--- config.mk ---
export PLATFORM = ihp-sg13g2
export DESIGN_NAME = uc_collect_arbiter
export DESIGN_NICKNAME = d
export VERILOG_FILES = /design/src/rtl/uc_collect_arbiter.sv
export SDC_FILE = /design/constraint.sdc
export NUM_CORES = 1
export LEC_CHECK = 0
export BUFFER_PORTS_ARGS = -buffer_cell sg13g2_buf_2
export CAP_MARGIN = 20
export CORE_ASPECT_RATIO = 0.75
export CORE_MARGIN = 22
export CORE_UTILIZATION = 55
export CTS_CLUSTER_DIAMETER = 30
export DETAILED_ROUTE_END_ITERATION = 12
export GPL_ROUTABILITY_DRIVEN = 0
export GPL_TIMING_DRIVEN = 0
export HOLD_SLACK_MARGIN = 0.03
export PLACE_DENSITY = 0.82
export SLEW_MARGIN = 40
export SYNTH_ARGS = -nofsm -noshare
export SYNTH_HDL_FRONTEND = slang
export SYNTH_SLANG_ARGS = --single-unit
--- constraint.sdc ---
create_clock -name clk -period 6.2 [get_ports clk]
set_input_delay 0.62 -clock clk [delete_from_list [all_inputs] [get_ports clk]]
set_output_delay 0.62 -clock clk [all_outputs]
set_load 0.02 [all_outputs]
--- src/rtl/uc_collect_arbiter.sv ---
// rtl/uc_collect_arbiter.sv - unit-clause collector: engine grant, dup/complement filter, broadcast FIFO
module uc_collect_arbiter #(
  parameter int NUM_ENG = 4,
  parameter int LIT_W   = 8,
  parameter int DEPTH   = 8,
  parameter int CNT_W   = 16
) (
  input  logic                     clk,
  input  logic                     rst,
  input  logic                     mode,
  input  logic                     flush,
  input  logic [NUM_ENG-1:0]       eng_valid,
  input  logic [NUM_ENG*LIT_W-1:0] eng_lit,
  output logic [NUM_ENG-1:0]       eng_pop,
  output logic                     out_valid,
  output logic [LIT_W-1:0]         out_lit,
  input  logic                     out_ready,
  output logic                     gst_valid,
  output logic [LIT_W-1:0]         gst_lit,
  output logic                     conflict,
  output logic                     idle,
  output logic [CNT_W-1:0]         dup_cnt
);

  localparam int AW = $clog2(DEPTH);
  localparam int RW = (NUM_ENG > 1) ? $clog2(NUM_ENG) : 1;
  localparam int IW = LIT_W - 1;

  typedef enum logic {ST_RUN, ST_CONF} state_t;
  state_t state_q, state_d;

  logic [LIT_W-1:0] mem [DEPTH];
  logic [AW-1:0]    wr_ptr, rd_ptr, rel;
  logic [AW:0]      count;
  logic [RW-1:0]    rr_ptr, gnt_idx;
  logic [LIT_W-1:0] best_key, g_lit;
  logic             gnt_any, grant, hit_dup, hit_comp, lit_null;
  logic             do_push, do_pop, do_dup, do_conf;
  int               rr_e;

  // Priority key orders by variable index first, positive before negated
  function automatic logic [LIT_W-1:0] lit_key(input logic [LIT_W-1:0] l);
    return {l[IW-1:0], l[LIT_W-1]};
  endfunction

  always_comb begin
    gnt_any  = 1'b0;
    gnt_idx  = '0;
    best_key = '1;
    rr_e     = 0;
    if (mode) begin
      for (int i = 0; i < NUM_ENG; i++) begin
        if (eng_valid[i] && (!gnt_any || lit_key(eng_lit[i*LIT_W +: LIT_W]) < best_key)) begin
          gnt_any  = 1'b1;
          gnt_idx  = RW'(i);
          best_key = lit_key(eng_lit[i*LIT_W +: LIT_W]);
        end
      end
    end else begin
      for (int k = 0; k < NUM_ENG; k++) begin
        rr_e = (int'(rr_ptr) + k) % NUM_ENG;
        if (!gnt_any && eng_valid[rr_e]) begin
          gnt_any = 1'b1;
          gnt_idx = RW'(rr_e);
        end
      end
    end
  end

  // A pop in the same cycle never frees a slot for the grant
  assign grant   = (state_q == ST_RUN) && !rst && !flush && (count < (AW+1)'(DEPTH)) && gnt_any;
  assign eng_pop = grant ? (NUM_ENG'(1) << gnt_idx) : '0;
  assign g_lit   = eng_lit[int'(gnt_idx)*LIT_W +: LIT_W];

  // Filter covers every occupied entry, including a head leaving this cycle
  always_comb begin
    hit_dup  = 1'b0;
    hit_comp = 1'b0;
    rel      = '0;
    for (int j = 0; j < DEPTH; j++) begin
      rel = AW'(j) - rd_ptr;
      if (({1'b0, rel} < count) && (mem[j][IW-1:0] == g_lit[IW-1:0])) begin
        if (mem[j][LIT_W-1] == g_lit[LIT_W-1]) hit_dup  = 1'b1;
        else                                   hit_comp = 1'b1;
      end
    end
  end

  assign lit_null = (g_lit[IW-1:0] == '0);
  assign do_conf  = grant && !lit_null && hit_comp;
  assign do_dup   = grant && !lit_null && hit_dup && !hit_comp;
  assign do_push  = grant && !lit_null && !hit_dup && !hit_comp;

  assign out_valid = (state_q == ST_RUN) && (count != '0);
  assign out_lit   = mem[rd_ptr];
  assign do_pop    = out_valid && out_ready && !rst && !flush;
  assign conflict  = (state_q == ST_CONF);
  assign idle      = !(|eng_valid) && (count == '0) && !conflict;

  always_comb begin
    state_d = state_q;
    if (do_conf) state_d = ST_CONF;
  end

  always_ff @(posedge clk) begin
    if (rst || flush) state_q <= ST_RUN;
    else              state_q <= state_d;
  end

  always_ff @(posedge clk) begin
    if (do_push) mem[wr_ptr] <= g_lit;
  end

  always_ff @(posedge clk) begin
    if (rst || flush) begin
      wr_ptr    <= '0;
      rd_ptr    <= '0;
      count     <= '0;
      rr_ptr    <= '0;
      dup_cnt   <= '0;
      gst_valid <= 1'b0;
      gst_lit   <= '0;
    end else begin
      gst_valid <= do_push;
      if (do_push) begin
        gst_lit <= g_lit;
        wr_ptr  <= wr_ptr + 1'b1;
      end
      if (do_pop) rd_ptr <= rd_ptr + 1'b1;
      case ({do_push, do_pop})
        2'b10:   count <= count + 1'b1;
        2'b01:   count <= count - 1'b1;
        default: count <= count;
      endcase
      if (grant && !mode) begin
        if (int'(gnt_idx) == NUM_ENG - 1) rr_ptr <= '0;
        else                              rr_ptr <= gnt_idx + 1'b1;
      end
      if (do_dup && (dup_cnt != '1)) dup_cnt <= dup_cnt + 1'b1;
    end
  end

endmodule
# --- Yosys cells after proc, flatten, opt, wreduce, memory -nomap -nowiden ---
# Memory sizes are Yosys's and may differ from the RTL's. A register that Yosys moved wholly into a read port is not among the register bits.
# Cells that the tools add are included.
# W data, S select, Z words.
word_totals:
  regBits: 38
  latchBits: 0
  mem_bits_rw: 64
  mem_bits_ro: 0
  elab_cells: 205
  n_memories: 1
classes:
  n_addsub: 17
  mul: 0
  div_mod_pow: 0
  order_cmp: 16
  n_eq_ne: 20
  shifts: 2
  muxes: 79
  bitwise_logic: 4
  n_reduce_logical: 58
memory_table:
  columns: ["memory", "depth", "word_bits", "read_ports", "rd_ports_with_merged_regs", "wr", "line_no", "text"]
  rows:
  - ["mem", 8, 8, 9, 1, 1, "32", "logic [LIT_W-1:0] mem [DEPTH];"]
op_table:
  columns: ["operator", "n"]
  rows:
  - ["$mux W1", 57]
  - ["$eq A7 B7 Y1", 8]
  - ["$mux W8", 6]
  - ["$logic_and A1 B1 Y1", 32]
  - ["$lt A3 B4 Y1", 8]
  - ["$shiftx A32 B6 Y8", 1]
  - ["$lt A8 B8 Y1", 3]
  - ["$add A16 B1 Y16 const B", 1]
  - ["$mux W2", 8]
  - ["$ne A16 B16 Y1 const B", 1]
  - ["$logic_not A1 Y1", 14]
  - ["$lt A3 B4 Y1 const B", 3]
  - ["$sub A3 B3 Y3 const A", 4]
  - ["$bmux W1 S2", 4]
  - ["$eq A1 B1 Y1", 8]
  - ["$pmux W4 S2", 1]
  - ["$logic_not A7 Y1", 1]
  - ["$add A3 B1 Y3 const B", 2]
  - ["$mux W3", 2]
  - ["$reduce_or A2 Y1", 3]
  - ["$sub A1 B3 Y3 const A", 2]
  - ["$sub A2 B3 Y3 const A", 2]
  - ["$add A2 B1 Y2 const B", 2]
  - ["$add A2 B2 Y2 const B", 2]
  - ["15 further kinds", 21]

# --- Logic depth before layout (Yosys ltp) ---
# Gate-level depths: netlist of the first run.
logic_depth:
  word_depth: 40
  mapped_depth: 33
  ltp_nobuf: 23

# --- Least setup slack after synthesis of the first run ---
# No wires, ideal clock.
synth_path:
  path_type: "input to register"
  start: "input eng_lit[12]"
  end: "memory mem[1][4]"
  setup_ns: 0.122
  t_arrival_ns: 4.358
  required_time_ns: 6.078
  slack_ns: 1.720
  path_stages: 32
  path_cell_list: "buf_8 -> inv_4 -> a221oi_1 -> and2_1 -> buf_8 -> a21oi_2 -> o21ai_1 -> buf_4 -> mux2_2 -> a21o_1 -> a21o_1 -> buf_4 -> nand4_1 -> nand4_1 -> or3_1 -> buf_4 -> a22oi_1 -> buf_8 -> buf_8 -> mux4_1 -> buf_4 -> xnor2_1 -> and4_1 -> a22oi_1 -> and4_1 -> and4_1 -> buf_8 -> nand2_2 -> buf_8 -> nor4_2 -> buf_8 -> mux2_1"
synth_between:
  elab_chain_len: 38
  elab_cells_between_ends: 92
synth_lines:
  columns: ["element", "line_no", "text"]
  rows:
  - ["start, declared", "13", "input logic [NUM_ENG*LIT_W-1:0] eng_lit,"]
  - ["$lt A8 B8 Y1", "53", "if (eng_valid[i] && (!gnt_any || lit_key(eng_lit[i*LIT_W +: LIT_W]) < best_key)) begin"]
  - ["$logic_or A1 B1 Y1", "53", null]
  - ["$logic_and A1 B1 Y1", "53", null]
  - ["$mux W8 or $mux W1 (tied branches)", "53", null]
  - ["$mux W8 or $mux W1 (tied branches)", "51", "if (mode) begin"]
  - ["$lt A8 B8 Y1 or $logic_not A1 Y1 (tied branches)", "53", null]
  - ["$logic_or A1 B1 Y1", "53", null]
  - ["$logic_and A1 B1 Y1", "53", null]
  - ["[21 not listed]", null, null]
  - ["$mux W1", "83", "if (mem[j][LIT_W-1] == g_lit[LIT_W-1]) hit_dup = 1'b1;"]
  - ["$mux W1", "82", "if (({1'b0, rel} < count) && (mem[j][IW-1:0] == g_lit[IW-1:0])) begin"]
  - ["$mux W1", "83", null]
  - ["$mux W1", "82", null]
  - ["$logic_not A1 Y1", "92", "assign do_push = grant && !lit_null && !hit_dup && !hit_comp;"]
  - ["$logic_and A1 B1 Y1 (2 in a row)", "92", null]
  - ["$mux W1", "111", "if (do_push) mem[wr_ptr] <= g_lit;"]
  - ["$mux W1 (not written as such)", "111", null]
  - ["end, declared", "32", null]
# Several ways; a longest one is shown, not always the timed one. The select of a mux whose other input is x is not followed.

# --- Final worst setup path of the first run ---
layout_path:
  start: "input eng_valid[0]"
  end: "register dup_cnt[12]"
layout_between:
  elab_chain_len: 38
  elab_cells_between_ends: 123
layout_lines:
  columns: ["element", "line_no", "text"]
  rows:
  - ["start, declared", "12", "input logic [NUM_ENG-1:0] eng_valid,"]
  - ["$mux W8 or $mux W1 (tied branches)", "53", null]
  - ["$mux W8 or $mux W1 (tied branches)", "51", null]
  - ["$lt A8 B8 Y1 or $logic_not A1 Y1 (tied branches)", "53", null]
  - ["$logic_or A1 B1 Y1", "53", null]
  - ["$logic_and A1 B1 Y1", "53", null]
  - ["$mux W8 or $mux W1 (tied branches)", "53", null]
  - ["$mux W8 or $mux W1 (tied branches)", "51", null]
  - ["$lt A8 B8 Y1 or $logic_not A1 Y1 (tied branches)", "53", null]
  - ["[22 not listed]", null, null]
  - ["$mux W1", "82", null]
  - ["$mux W1", "83", null]
  - ["$mux W1", "82", null]
  - ["$mux W1", "83", null]
  - ["$mux W1", "82", null]
  - ["$logic_and A1 B1 Y1 or $logic_not A1 Y1 (tied branches)", "91", "assign do_dup = grant && !lit_null && hit_dup && !hit_comp;"]
  - ["$logic_and A1 B1 Y1 *", "91", null]
  - ["$logic_and A1 B1 Y1 *", "139", "if (do_dup && (dup_cnt != '1)) dup_cnt <= dup_cnt + 1'b1;"]
  - ["end signal, assigned", "139", null]
  - ["end, declared", "22", "output logic [CNT_W-1:0] dup_cnt"]
# Every way passes the cells marked *; elsewhere a longest branch is shown, timed or not. The select of a mux whose other input is x is not followed.
# A chain may end at the register's enable or synchronous reset.

==> key figures, run 1 <==
Worst hold path
  – Worst min path class: flip-flop to flip-flop
  – End of the worst hold path: gst_lit[5]
  – Hold Path Origin: gst_lit[5]
  – Cells on Worst Hold Path: 2

Logic synthesis
  – Register bit total from synthesis: 105
  – Synth Cell Area: 14600 µm²
  – Register area share after synthesis: 0.352
  – Post-Synthesis Cells: 901
  – Mean area per synthesized cell: 16.2 µm²
  – Synthesis Warnings: 1
  – Synth Flop Type: dfrbpq_1
  – Unique masters post-synth: 41

Setup path
  – CP max FO: 8
  – CP dominant cell by count: buf_4
  – Reg2reg setup slack: 2.19 ns
  – RR Endpoint: dup_cnt[12]
  – Path depth of the worst reg2reg path: 29
  – CP endpoint kind: flip-flop
  – Reg-to-reg startpoint: rr_ptr[1]
  – WS Path Type: primary input to flip-flop
  – CP max stage delay: 0.26 ns
  – Startpoint types: primary input
  – Worst path arrival time: 6.06 ns
  – Req. time, crit path: 6.37 ns
  – Slowest library cell on the worst path: mux4_1

Timing
  – Final Skew: 0.00674 ns
  – Max-slew violation count: 0
  – RSZ-0062 raised after global routing: no
  – Final setup violation count: 0
  – Fmax: 170 MHz
  – Final worst-path cycle share: 0.951
  – Worst Tran Pin Value: 0.431 ns
  – Headroom to the max-slew limit: 0.828
  – Max-fanout violation count: 1
  – Tmin final: 5.89 ns
  – Fin. Hold Viols: 0

Clocking
  – Maximum clock path buffer count: 2
  – Post-CTS Hold Buffers: 0
  – TritonCTS clock tree: built
  – Clock Latency Late Sink: 0.30 ns
  – Reg clk slew, reported paths: 0.03 ns
  – CTS Buf Count: 17
  – H-tree Lvls: 4
  – Root Buffer: buf_8
  – Clock Sinks: 105

Placed design
  – I/O Buffers: 69
  – HPWL Detailed: 27400 µm
  – Post-Place Cell Area: 16300 µm²

Pwr
  – VDD IR-drop max: 1550 µV
  – Leak: 677 nW
  – Tot Pwr: 2.09 mW
  – PD cells: 122 nW/µm²

Drt
  – Final ANT Viol Nets: 0
  – Routed len/inst: 30.1 µm
  – Via count: 7363
  – Via/cell ratio: 6.46
  – # DRC: 0
  – Metal4 WL: 1130 µm
  – Routed wl Metal3: 16600 µm
  – Wl on Metal2: 16600 µm
  – DRT iter0 DRCs: 551
  – TritonRoute pass-1 iters: 5
  – Routed WL: 34300 µm

Floorplan
  – Die area: 43000 µm²
  – Die X: 232 µm
  – Core area: 26300 µm²
  – Initial Utilization: 0.556
  – Tapcell Cnt: 0
  – Core Rows: 37
  – Die Y: 185 µm
  – I/O Pins: 81

Run status
  – Status: complete, but fails checks
  – Violated checks: fanout limit

Final layout
  – Area Growth Syn to Fin: 17.2%
  – Share of layout cells above drive strength 1: 0.147
  – Final nets: 1176
  – Final instance area: 17100 µm²
  – Commonest cells after routing, fill and taps aside: 105 x dfrbpq_1, 105 x tiehi, 96 x buf_2
  – Antenna fix cells: 0

Job
  – Max-cap violations: 0

Global routing
  – Total GRT Usage: 0.106
  – Largest net degree at the start of global routing: 17
  – First-pass GRT wire length: 52500 µm
  – Number of global-route vias before repair: 7405
  – Gr ovfl total: 0
  – Initial antenna violation count: 0
[worst max-delay path, delay by kind of cell]
| kind | cells | cell delay [ns] |
|---|---|---|
| buffers and inverters | 19 | 2.31 |
| muxes | 2 | 0.49 |
| and+or+nand+nor | 8 | 1.26 |
| AOI/OAI and AO/OA | 10 | 1.20 |
| xor gates and xnor gates | 1 | 0.15 |
[timing repair]
action / CTS / global route
setup endpoints to repair: 9 / 66
pin swaps: 0 / 2
resized for setup: 2 / 11
setup buffers: 0 / 4
[where the power goes]
part | internal (mW) | total, mW | switching [mW]
Clock | 0.390 | 0.590 | 0.200
Combinational | 0.221 | 0.493 | 0.272
Sequential | 0.981 | 1.01 | 0.0301
Total | 1.59 | 2.09 | 0.502
[logic make-up after synthesis]
| group | synth area share |
|---|---|
| xor gates and xnor gates | 0.0725 |
| and+or+nand+nor | 0.211 |
| muxes | 0.168 |
| DFF | 0.352 |
| buffers and inverters | 0.0802 |
| other | 0.000496 |
| AOI/OAI and AO/OA | 0.116 |
[area by class of cell]
cell class	count	area [µm²]
multi-input combinational	671	8320
sequential	105	5140
tie	105	762
fill	1307	9180
timing repair buffer	111	947
inverter	46	263
clock inverter	7	38.1
buffer	78	911
clock buffer	17	749
[cells in the mapped netlist (19+ instances only)]
cell	n	area share
nand2_1	72	0.036
nand3_1	19	0.012
mux2_1	88	0.11
a21oi_1	67	0.042
nor2_1	53	0.026
mux4_1	22	0.057
dfrbpq_1	105	0.35
buf_1	32	0.016
o21ai_1	49	0.030
and2_1	26	0.016
nand4_1	25	0.019
xnor2_1	57	0.057
inv_1	44	0.016
[sequential cells by signal, indices dropped and copies added, names as in the netlist, named ones only]
| name | flops |
|---|---|
| mem | 64 |
| wr_ptr | 3 |
| rd_ptr | 3 |
| conflict | 1 |
| rr_ptr | 2 |
| gst_valid | 1 |
| dup_cnt | 16 |
| count | 4 |
| gst_lit | 8 |
[metrics by stage]
| stage | worst slack, ns | util | hold WS [ns] | instances | setup TNS, ns |
|---|---|---|---|---|---|
| after global routing | 0.00914 | 0.651 | 0.318 | 1140 | 0 |
| final | 0.306 | 0.651 | 0.298 | 1140 | 0 |
| after detailed placement | -0.395 | 0.619 | 0.293 | 1112 | -11.25 |
| after floorplan | 1.72 | - | 0.309 | 1005 | 0 |
| after global placement | 1.21 | 0.608 | 0.284 | 1074 | 0 |
| after CTS | 0.0122 | 0.649 | 0.302 | 1136 | 0 |
[worst max path at each step]
stage                       startpoint           to  slack [ns]  depth (start not counted)
final                     eng_valid[0]  dup_cnt[12]        0.31                         40
after global routing      eng_valid[0]  dup_cnt[12]       0.009                         40
after CTS                 eng_valid[0]    mem[1][5]        0.01                         37
after detailed placement  eng_valid[0]    mem[1][6]       -0.39                         38
after global placement      eng_lit[3]    mem[1][6]        1.21                         30
after floorplan            eng_lit[12]    mem[1][4]        1.72                         32
[metal layers]
layer	global-route usage	vias up	part of all wire
Metal1	-	3662	-
Metal2	0.248	3463	0.48
Metal4	0.00115	0	0.033
Metal3	0.184	238	0.48
Metal5	0	-	0
Note: power is estimated with default switching activity, not from simulation.
==> run 2: changes to the inputs <==
--- a/config.mk
+++ b/config.mk
@@ -5,6 +5,7 @@
 export SDC_FILE = /design/constraint.sdc
 export NUM_CORES = 1
 export LEC_CHECK = 0
+export ABC_CLOCK_PERIOD_IN_PS = 6810
 export BUFFER_PORTS_ARGS = -buffer_cell sg13g2_buf_2
 export CAP_MARGIN = 20
 export CORE_ASPECT_RATIO = 0.75
==> constraint.sdc (replaced) <==
create_clock -name clk -period 6.81 [get_ports clk]
set_input_delay 0.681 -clock clk [delete_from_list [all_inputs] [get_ports clk]]
set_output_delay 0.681 -clock clk [all_outputs]
set_load 0.02 [all_outputs]
==> key figures, run 2 (synthesis gave the netlist of run 1 again) <==
Run status
  – Status: complete, but fails checks
  – Violated checks: fanout limit

Floorplan
  – Core Rows: 37
  – I/O Pins: 81
  – Die Y: 185 µm
  – Core area: 26300 µm²
  – Die area: 43000 µm²
  – Die X: 232 µm
  – Tapcell Cnt: 0
  – Initial Utilization: 0.556

Setup path
  – Total buffers and inverters traversed by the critical path: 22
  – Startpoint types: primary input
  – Slowest library cell on the worst path: mux2_2
  – CP max FO: 8
  – CP max stage delay: 0.26 ns
  – Reg2reg setup slack: 2.56 ns
  – CP dominant cell by count: buf_1
  – Reg-to-reg startpoint: rr_ptr[1]
  – CP endpoint kind: flip-flop
  – Worst path arrival time: 6.61 ns
  – WS Path Type: primary input to flip-flop
  – RR Endpoint: dup_cnt[12]
  – Top delay family on crit path: buffers and inverters
  – Req. time, crit path: 6.99 ns
  – Path depth of the worst reg2reg path: 29

Timing
  – Max-slew violation count: 0
  – Worst Tran Pin Value: 0.466 ns
  – Setup tns final: 0 ns
  – Tmin final: 6.43 ns
  – Fmax: 155 MHz
  – Fin. Hold Viols: 0
  – Final worst-path cycle share: 0.944
  – Max-fanout violation count: 1
  – RSZ-0062 raised after global routing: no
  – Final setup violation count: 0
  – Headroom to the max-slew limit: 0.814
  – Final Skew: 0.00689 ns

Final layout
  – Share of layout cells above drive strength 1: 0.136
  – Multi-input logic area: 8300 µm²
  – Reg with most FFs: mem
  – Register Area: 5140 µm²
  – Fin cells: 1136
  – Fill cells: 1315
  – Commonest cells after routing, fill and taps aside: 105 x dfrbpq_1, 105 x tiehi, 88 x mux2_1
  – Final nets: 1172
  – Antenna fix cells: 0
  – Biggest regs: mem (64), dup_cnt (16), gst_lit (8)
  – Max reg flops: 64
  – Area Growth Syn to Fin: 16.7%

Clocking
  – Clock Sinks: 105
  – CTS Buf Count: 17
  – TritonCTS clock tree: built
  – Clock Latency Late Sink: 0.30 ns
  – H-tree Lvls: 4
  – Post-CTS Hold Buffers: 0
  – Post-CTS Setup Inserts: 0
  – Reg clk slew, reported paths: 0.03 ns
  – # resized after CTS: 0
  – Root Buffer: buf_8
  – Maximum clock path buffer count: 2

Worst hold path
  – Worst min path class: flip-flop to flip-flop
  – End of the worst hold path: gst_lit[5]
  – Hold Path Origin: gst_lit[5]
  – Cells on Worst Hold Path: 2

Global routing
  – Initial antenna violation count: 0
  – Largest net degree at the start of global routing: 17
  – First-pass GRT wire length: 52500 µm
  – Gr ovfl total: 0
  – Total GRT Usage: 0.106
  – Number of global-route vias before repair: 7405

Placed design
  – I/O Buffers: 69
  – HPWL Detailed: 27400 µm
  – Placed insts: 1112

Pwr
  – Leak: 680 nW
  – P_sw: 452 µW
  – Reg power frac: 0.485
  – Pint: 1.45 mW
  – Sw Ratio: 0.238
  – VDD IR-drop max: 1490 µV
  – Clk pwr share: 0.283
  – PD cells: 111 nW/µm²
  – Logic gate share of total power: 0.233

Drt
  – Via/cell ratio: 6.44
  – Routed len/inst: 30.1 µm
  – Final ANT Viol Nets: 0
  – TritonRoute pass-1 iters: 4
  – # DRC: 0
  – Routed WL: 34200 µm
  – DRT iter0 DRCs: 560
  – Via count: 7317

Job
  – Max-cap violations: 0
## run 2: cell count changes in the layout (fill, tap and decap cells not counted)
cell	before	now
a21oi_2	5	4
a21oi_1	66	67
inv_2	1	0
buf_2	96	87
inv_1	50	51
buf_1	65	70
nor4_2	9	7
nor4_1	9	11
## run 2: layer usage
metal	global-route usage	routed length, µm	part of all wire
Metal5	0	48	0.0014
Metal2	0.248	16400	0.48
Metal4	0.00115	1150	0.034
Metal3	0.184	16600	0.49
## run 2: per-stage QoR
stage | setup WS, ns | cell area, µm² | power (mW) | utilization | hold slack, ns
finish | 0.378 | 17100 | 1.90 | 0.648 | 0.298
global route | 0.0527 | 17100 | 1.96 | 0.648 | 0.318
CTS | 0.445 | 17100 | 1.90 | 0.648 | 0.302
detailed placement | 0.154 | 16300 | 1.36 | 0.619 | 0.293
global placement | 1.76 | 16000 | 1.33 | 0.608 | 0.284
floorplan | 2.27 | 15400 | 1.23 | - | 0.309
## run 2: worst reg2reg max path, delay by kind of cell (launching register included)
kind / cells / stage delay [ns]
simple gates: 8 / 1.35
compound gates: 6 / 0.53
flops: 1 / 0.17
buf+inv: 13 / 1.79
mux: 1 / 0.21
xor+xnor: 1 / 0.10
## run 2: worst max-delay path by stage
stage	depth (start not counted)	to	startpoint
global placement	30	mem[1][6]	eng_lit[3]
detailed placement	38	mem[1][6]	eng_valid[0]
CTS	38	mem[1][5]	eng_valid[0]
finish	38	mem[1][5]	eng_valid[0]
floorplan	32	mem[1][4]	eng_lit[12]
global route	38	mem[1][5]	eng_valid[0]
## run 2: cell type report
| type | instances | area share |
|---|---|---|
| Buffer | 78 | 0.0534 |
| Clock buffer | 17 | 0.0439 |
| Clock inverter | 7 | 0.00223 |
| Inverter | 46 | 0.0153 |
| Multi-Input combinational cell | 671 | 0.486 |
| Sequential cell | 105 | 0.301 |
| Tie cell | 105 | 0.0447 |
| Timing Repair Buffer | 107 | 0.0528 |
## run 2: power groups by stage
stage / combinational, mW / clock, mW / sequential, mW
6_report: 0.442 / 0.537 / 0.920
5_1_grt: 0.474 / 0.565 / 0.923
4_1_cts: 0.435 / 0.544 / 0.919
3_5_place_dp: 0.431 / 0 / 0.927
3_3_place_gp: 0.405 / 0 / 0.924
2_1_floorplan: 0.306 / 0 / 0.919
==> run 3: changes to the inputs <==
--- a/config.mk
+++ b/config.mk
@@ -8,7 +8,7 @@
 export ABC_CLOCK_PERIOD_IN_PS = 6810
 export BUFFER_PORTS_ARGS = -buffer_cell sg13g2_buf_2
 export CAP_MARGIN = 20
-export CORE_ASPECT_RATIO = 0.75
+export CORE_ASPECT_RATIO = 0.5
 export CORE_MARGIN = 22
 export CORE_UTILIZATION = 55
 export CTS_CLUSTER_DIAMETER = 30
==> key figures, run 3 (synthesis gave the netlist of run 1 again) <==
Run status
  – Status: complete, but fails checks
  – Violated checks: fanout limit

Setup path
  – Startpoint types: primary input
  – CP max FO: 8
  – RR Endpoint: dup_cnt[7]
  – Req. time, crit path: 6.97 ns
  – CP endpoint kind: flip-flop
  – Reg-to-reg startpoint: rr_ptr[1]
  – CP max stage delay: 0.30 ns
  – WS Path Type: primary input to flip-flop
  – Worst path arrival time: 6.41 ns
  – Total buffers and inverters traversed by the critical path: 23
  – Reg2reg setup slack: 2.71 ns
  – Top delay family on crit path: buffers and inverters
  – Slowest library cell on the worst path: mux4_1
  – Path depth of the worst reg2reg path: 28
  – CP dominant cell by count: buf_1

Timing
  – Worst Tran Pin Value: 0.471 ns
  – Final Skew: 0.00990 ns
  – Final setup violation count: 0
  – Headroom to the max-slew limit: 0.812
  – RSZ-0062 raised after global routing: no
  – Max-slew violation count: 0
  – Fin. Hold Viols: 0
  – Tmin final: 6.25 ns
  – Fmax: 160 MHz
  – Max-fanout violation count: 1
  – Setup tns final: 0 ns
  – Final worst-path cycle share: 0.917

Clocking
  – Post-CTS Setup Inserts: 0
  – # resized after CTS: 0
  – Maximum clock path buffer count: 2
  – H-tree Lvls: 4
  – Post-CTS Hold Buffers: 0
  – CTS Buf Count: 17
  – Reg clk slew, reported paths: 0.03 ns
  – Clock Sinks: 105
  – TritonCTS clock tree: built
  – Clock Latency Late Sink: 0.30 ns
  – Root Buffer: buf_8

Placed design
  – HPWL Detailed: 26300 µm
  – Placed insts: 1112
  – I/O Buffers: 69
  – Post-Place Cell Area: 16300 µm²

Final layout
  – Commonest cells after routing, fill and taps aside: 105 x dfrbpq_1, 105 x tiehi, 88 x mux2_1
  – Final nets: 1172
  – Fin cells: 1136
  – Reg with most FFs: mem
  – Biggest regs: mem (64), dup_cnt (16), gst_lit (8)
  – Max reg flops: 64
  – Antenna fix cells: 0
  – Final instance area: 17100 µm²
  – Area Growth Syn to Fin: 16.7%
  – Share of layout cells above drive strength 1: 0.136

Pwr
  – VDD IR-drop max: 2150 µV
  – Leak: 677 nW
  – PD cells: 111 nW/µm²

Floorplan
  – Die Y: 159 µm
  – Tapcell Cnt: 0
  – Core area: 26100 µm²
  – Initial Utilization: 0.560
  – I/O Pins: 81
  – Die X: 275 µm
  – Core Rows: 30
  – Die area: 43700 µm²

Job
  – Max-cap violations: 0

Global routing
  – Gr ovfl total: 0
  – Number of global-route vias before repair: 7391
  – First-pass GRT wire length: 50900 µm
  – Largest net degree at the start of global routing: 17
  – Total GRT Usage: 0.0981
  – Initial antenna violation count: 0

Worst hold path
  – Worst min path class: flip-flop to flip-flop
  – Cells on Worst Hold Path: 2
  – Hold Path Origin: dup_cnt[15]
  – End of the worst hold path: dup_cnt[15]

Drt
  – Via/cell ratio: 6.63
  – Via count: 7536
  – DRT iter0 DRCs: 514
  – Routed len/inst: 29.3 µm
  – Routed WL: 33300 µm
  – Final ANT Viol Nets: 0
  – # DRC: 0
  – TritonRoute pass-1 iters: 4
## run 3: worst max path at each step
stage                  endpoint  slack, ns  cells after the start    startpoint
floorplan             mem[1][4]       2.27                     32   eng_lit[12]
global placement      mem[1][4]       1.76                     31    eng_lit[3]
detailed placement   dup_cnt[6]       0.33                     39  eng_valid[0]
CTS                  dup_cnt[6]       0.59                     39  eng_valid[0]
global route        dup_cnt[14]       0.17                     39  eng_valid[0]
finish               dup_cnt[6]       0.56                     39  eng_valid[0]
## run 3: metal layers
layer,global-route usage,vias to the layer above,wire [µm]
Metal4,0.00267,12,2010
Metal1,-,3656,-
Metal3,0.147,360,13900
Metal2,0.255,3508,17300
Metal5,0,-,78
## run 3: per-stage QoR
stage	setup WS [ns]	util	hold WS, ns	power [mW]
3_3_place_gp	1.76	0.612	0.284	1.32
6_report	0.562	0.653	0.306	1.90
5_1_grt	0.167	0.653	0.329	1.95
4_1_cts	0.593	0.653	0.305	1.90
2_1_floorplan	2.27	-	0.309	1.23
3_5_place_dp	0.332	0.623	0.293	1.35
## run 3: report_power, final
group,switching [mW],internal [mW],total (mW)
registers,0.0286,0.893,0.921
logic,0.237,0.198,0.435
clock network,0.185,0.355,0.540
## run 3: worst min-delay path, cell delays in order, from the launching register on
cell and delay, ns:
dfrbpq_1 0.19, a21oi_1 0.05, nor2_1 0.03
## run 3: final cells by class
type	count	area (µm²)
flip-flops and latches	105	5140
tie cells	105	762
fillers	1251	9060
inverters	46	261
plain buffers	78	911
repair buffers	107	902
clock buffers	17	749
clock inverters	7	38.1
multi-input cells	671	8300
